==> config.mk <==
export PLATFORM = asap7
export DESIGN_NAME = crumb_display_reader
export DESIGN_NICKNAME = d
export VERILOG_FILES = /design/src/rtl/crumb_display_reader.sv
export SDC_FILE = /design/constraint.sdc
export NUM_CORES = 1
export LEC_CHECK = 0
export BUFFER_PORTS_ARGS = -buffer_cell BUFx2_ASAP7_75t_R
export CAP_MARGIN = 20
export CORE_UTILIZATION = 25
export CORNER = WC
export CTS_CLUSTER_SIZE = 28
export DETAILED_ROUTE_END_ITERATION = 10
export HOLD_SLACK_MARGIN = 12.0
export PLACE_DENSITY_LB_ADDON = 0.25
export SETUP_SLACK_MARGIN = 20.0
export SLEW_MARGIN = 20
export SYNTH_ARGS = -nofsm -noshare
export SYNTH_HDL_FRONTEND = slang
export SYNTH_SLANG_ARGS = --single-unit
==> constraint.sdc <==
# times in ps, capacitances in fF
create_clock -name clk -period 565 [get_ports clk]
set_input_delay 84.75 -clock clk [delete_from_list [all_inputs] [get_ports clk]]
set_output_delay 84.75 -clock clk [all_outputs]
set_load 5 [all_outputs]
==> src/rtl/crumb_display_reader.sv <==
// rtl/crumb_display_reader.sv - captures the crumb display chain and streams it out as packed words
module crumb_display_reader #(
  parameter int CHAIN_LEN = 64,
  parameter int WORD_W    = 8
) (
  input  logic              clk,
  input  logic              rst,
  input  logic              start,
  output logic              busy,
  output logic              display,
  output logic              chain_shift,
  input  logic              chain_in,
  output logic [WORD_W-1:0] word_data,
  output logic              word_valid,
  input  logic              word_ready,
  output logic              word_last,
  output logic              done
);

  localparam int NUM_WORDS = CHAIN_LEN / WORD_W;
  localparam int BIT_W     = $clog2(WORD_W);
  localparam int WCNT_W    = $clog2(NUM_WORDS) + 1;
  localparam logic [BIT_W-1:0]  BIT_LAST  = BIT_W'(WORD_W - 1);
  localparam logic [WCNT_W-1:0] WORD_LAST = WCNT_W'(NUM_WORDS - 1);

  typedef enum logic [2:0] {
    S_IDLE,
    S_CAPTURE,
    S_SHIFT,
    S_HOLD,
    S_DONE
  } state_t;

  state_t              state;
  state_t              state_nxt;
  logic [BIT_W-1:0]    bit_cnt;
  logic [WCNT_W-1:0]   word_cnt;
  logic [WORD_W-1:0]   shift_buf;
  logic [WORD_W-1:0]   buf_nxt;
  logic                handshake;

  assign handshake = word_valid && word_ready;

  // Shift buffer with the current chain bit dropped into its slot, so a
  // completed word can be published in the same edge as its last bit.
  always_comb begin
    buf_nxt          = shift_buf;
    buf_nxt[bit_cnt] = chain_in;
  end

  // State register.
  always_ff @(posedge clk) begin
    if (rst) state <= S_IDLE;
    else     state <= state_nxt;
  end

  // Next-state decode and per-state control strobes.
  always_comb begin
    state_nxt   = state;
    display     = 1'b0;
    chain_shift = 1'b0;
    done        = 1'b0;
    busy        = (state != S_IDLE);
    case (state)
      S_IDLE: begin
        if (start) state_nxt = S_CAPTURE;
      end
      S_CAPTURE: begin
        display   = 1'b1;
        state_nxt = S_SHIFT;
      end
      S_SHIFT: begin
        chain_shift = 1'b1;
        if (bit_cnt == BIT_LAST) state_nxt = S_HOLD;
      end
      S_HOLD: begin
        // Chain is frozen here so a stalled consumer never loses bits.
        if (handshake) state_nxt = word_last ? S_DONE : S_SHIFT;
      end
      S_DONE: begin
        done      = 1'b1;
        state_nxt = S_IDLE;
      end
      default: state_nxt = S_IDLE;
    endcase
  end

  // Bit packing, word hand-off and frame counters.
  always_ff @(posedge clk) begin
    if (rst) begin
      bit_cnt    <= '0;
      word_cnt   <= '0;
      shift_buf  <= '0;
      word_data  <= '0;
      word_valid <= 1'b0;
      word_last  <= 1'b0;
    end else begin
      case (state)
        S_CAPTURE: begin
          bit_cnt  <= '0;
          word_cnt <= '0;
        end
        S_SHIFT: begin
          shift_buf <= buf_nxt;
          if (bit_cnt == BIT_LAST) begin
            word_data  <= buf_nxt;
            word_valid <= 1'b1;
            word_last  <= (word_cnt == WORD_LAST);
            bit_cnt    <= '0;
          end else begin
            bit_cnt <= bit_cnt + 1'b1;
          end
        end
        S_HOLD: begin
          if (handshake) begin
            word_valid <= 1'b0;
            word_last  <= 1'b0;
            word_cnt   <= word_cnt + 1'b1;
          end
        end
        S_DONE: begin
          word_cnt <= '0;
        end
        default: ;
      endcase
    end
  end

endmodule

==> results.txt <==
----------------------------------------------------
[Logic synthesis]
  Post-synthesis cell area ... ~21 um2
  Seq/Total Area, Yosys ... 0.3755
  Dominant combinational cell family by area after synthesis ... simple AND/OR/NAND/NOR gates
  Share of flip-flops with an asynchronous set or reset after synthesis ... 0
  Adder-Cell Fraction of Synth Area ... 0
  Simple-gate share of the synthesized area ... 0.2684
  Cell count after synthesis ... 171
  Complex-gate fraction of the synthesized area ... 0.2267
  Parity-gate share of the synthesized area counting xor and xnor cells ... 0
  Synthesis-stage register bit count ... 27
  Number of unique standard cell types used by synthesis ... 26
  Most used flip-flop cell after synthesis ... DFFHQNx1
  Number of nets in the synthesized netlist ... 176
  Number of warnings reported in the yosys synthesis log ... 1
  Post-synthesis area per instance ... around 0.12 um2

[Timing]
  Worst relative slew slack ... 0.4748
  Worst hold margin ... between 40 and 50 ps
  Clk_skew ... ~9.0 ps
  Setup total negative slack ... 0 ps
  Setup Viol. Count Final ... 0
  Max-slew violation total from the final report ... 0
  Ratio of final minimum period to clock period ... 0.9011
  Measured slew at the worst slew-check pin ... ~170 ps
  Setup repair after global routing missed its margin ... no
  F_max ... just under 2000 MHz
  Least setup slack across all paths after layout ... roughly 56 ps
  Final Hold Viols ... 0
  Post-route minimum period ... 509.1 ps

[Pwr]
  Ratio of total power to cell area ... ~5400 nW/um2
  Net switching component of the power ... 0.04671 mW
  Overall Power ... between 0.1 and 0.15 mW
  Pleak ... 288.6 nW
  Internal power consumption ... slightly below 0.08 mW
  Highest ir drop seen on vdd ... around 0.0011 V
  Fraction of power spent switching nets ... 0.3725
  Fraction of power consumed by combinational cells ... 0.373
  Clock power share ... 0.190
  Sequential cell fraction of total power ... 0.437

[Critical path]
  Critical Path End ... chain_shift
  Worst path required time ... just under 500 ps
  Maximum fanout along the worst path ... 10
  FF-to-FF End ... word_data[5]$_SDFFE_PP0P_
  Setup slack on the worst flop-to-flop path ... between 100 and 150 ps
  Arr. time, crit path ... 424 ps
  Origin of the worst setup path ... state[2]$_SDFFE_PP0P_
  Category of the worst setup path capture point ... output pin
  Setup crit start kind ... flip-flop
  Classification of the worst setup path ... reg -> out
  Worst Reg2Reg Path Length in Cells ... 4
  R2R Path Start ... bit_cnt[1]$_SDFFE_PP0P_

[Routing]
  Count of unresolved DRC violations after routing ... 0
  Total routed wirelength ... ~360 um
  Remaining antenna violation count after routing ... 0
  First drt pass iteration count ... 2
  Post-DR wirelength/cell ... 1.449 um
  Drt first-iter violations ... 39
  Vias ... between 1000 and 1500
  Vias per cell ... roughly 5.7

[Die]
  Chip Height ... roughly 11 um
  Cell row count ... 33
  CORE AREA ... between 80 and 90 um2
  Number of top-level pins ... 19
  X dimension of the die ... between 10 and 15 um
  Die ar. ... approximately 120 um2
  Initial cell density of the core ... 0.2578

[Placed design]
  Placed Instance Area ... between 20 and 25 um2
  Gpl congestion ... approximately 0.50
  DP Wirelength ... 262.2 um
  Number of I/O port buffers ... 18
  Dpl ws ... 135.0 ps
  Placed insts ... ~240

[Layout]
  Number of standard cells in the layout, taps in and fillers out ... roughly 250
  Area added between synthesis and finish ... 11.34%
  Post-layout instance area ... about 23 um2
  Layout Nets ... ~190
  Antenna cells ... 0
  Fraction of final layout cells with drive strength greater than 1 ... 0.3149
  Finished Core Util ... 0.2871

[Clock tree]
  Resized Gates After CTS ... 0
  CTS root buffer ... BUFx2
  Setup Fix Bufs, Post-CTS ... 0
  Sink count of the clock tree ... 27
  H-tree depth reported by CTS ... 1
  Clock slew seen by the registers of the worst setup and hold paths ... ~75 ps
  Count of hold buffers inserted by post-cts repair ... 0
  Total clock buffers created by CTS ... 3
  TritonCTS clock tree ... done
  Buffer levels on the longest clock path ... 2
  Insertion delay of the later-clocked pin in the worst-skew pair ... 78 ps

[Global routing]
  Pin count of the biggest net entering global routing ... 16
  Overall fraction of global-route tracks in use ... 0.03638
  Number of global-route vias before repair ... between 1000 and 1500
  Overflow left after global routing ... 0
  Global-route wire length before repair ... between 500 and 600 um

[Job]
  Number of max-capacitance violations reported ... 0

[Min path]
  Type of the most critical hold path ... in -> reg

[Status]
  Result of the run ... finished, final reports clean

----------------------------------------------------
-- cells in the mapped netlist (5+ instances only) --
cell | n | area share
AND2x2 | 6 | 0.025
AND3x1 | 9 | 0.038
AO21x1 | 6 | 0.025
AOI21x1 | 8 | 0.045
BUFx2 | 6 | 0.021
BUFx6f | 5 | 0.035
DFFHQNx1 | 27 | 0.38
INVx1 | 26 | 0.054
NAND2x1 | 8 | 0.033
NOR2x1 | 11 | 0.046
OA211x2 | 8 | 0.045
OA21x2 | 11 | 0.054
OR2x2 | 5 | 0.021
OR3x1 | 9 | 0.038
-- registers in the layout, indices dropped and copies added (netlist names) --
| name | flops |
|---|---|
| bit_cnt | 3 |
| shift_buf | 7 |
| state | 3 |
| word_cnt | 4 |
| word_data | 8 |
| word_last | 1 |
| word_valid | 1 |
-- worst max-delay path, cell delays in order, from the launching register on --
cell      delay (ps)
DFFHQNx1         138
INVx2             31
OR3x1             85
INVx4             39
BUFx2             52
-- cell usage in the layout (no fill, tap or decap), drive strengths merged --
master,count
AO22,1
INV,28
OA22,1
OR4,2
AND2,6
AOI211,3
OR3,9
OR5,4
AND5,3
NAND2,8
AOI221,1
AND3,9
OAI21,2
AOI21,8
AND4,4
BUF,24
DFFHQN,27
AO21,6
OR2,5
NOR2,11
OA21,11
OA211,8
-- logic make-up after synthesis --
family | Yosys count
AO/OA/AOI/OAI | 41
AND/OR/NAND/NOR | 61
buffers and inverters | 42
flip-flops | 27
-- worst min-delay path by stage --
stage	to	startpoint	cells past startpoint	slack [ps]
6_report	shift_buf[3]$_SDFFE_PP0P_	rst	2	48
5_1_grt	shift_buf[3]$_SDFFE_PP0P_	rst	2	50
4_1_cts	shift_buf[3]$_SDFFE_PP0P_	rst	2	47
3_5_place_dp	word_data[3]$_SDFFE_PP0P_	word_data[3]$_SDFFE_PP0P_	1	80
3_3_place_gp	word_data[2]$_SDFFE_PP0P_	word_data[2]$_SDFFE_PP0P_	1	79
2_1_floorplan	word_data[2]$_SDFFE_PP0P_	word_data[2]$_SDFFE_PP0P_	1	76
-- routing by layer --
| layer | track usage | wire length, um | part of all wire |
|---|---|---|---|
| M7 | 0 | 0 | 0 |
| M6 | 0 | 0 | 0 |
| M5 | 0.006106 | 8 | 0.022 |
| M4 | 0.01698 | 25 | 0.070 |
| M3 | 0.06263 | 152 | 0.42 |
| M2 | 0.09227 | 172 | 0.48 |
-- power by group through the flow --
| stage | sequential [mW] | combinational [mW] | clock [mW] |
|---|---|---|---|
| floorplan | 0.0550 | 0.0432 | 0 |
| global placement | 0.0567 | 0.0471 | 0 |
| detailed placement | 0.0567 | 0.0466 | 0 |
| CTS | 0.0548 | 0.0468 | 0.0244 |
| global route | 0.0553 | 0.0491 | 0.0255 |
| finish | 0.0548 | 0.0468 | 0.0238 |
-- cell type report --
type | count | area (um2)
timing repair buffer | 20 | 1.458
tap | 66 | 1.925
sequential | 27 | 7.873
inverter | 28 | 1.283
clock buffer | 4 | 0.4228
fill | 390 | 57.97
multi-input combinational | 102 | 10.38
No activity file was read; power rests on OpenSTA's default activity.
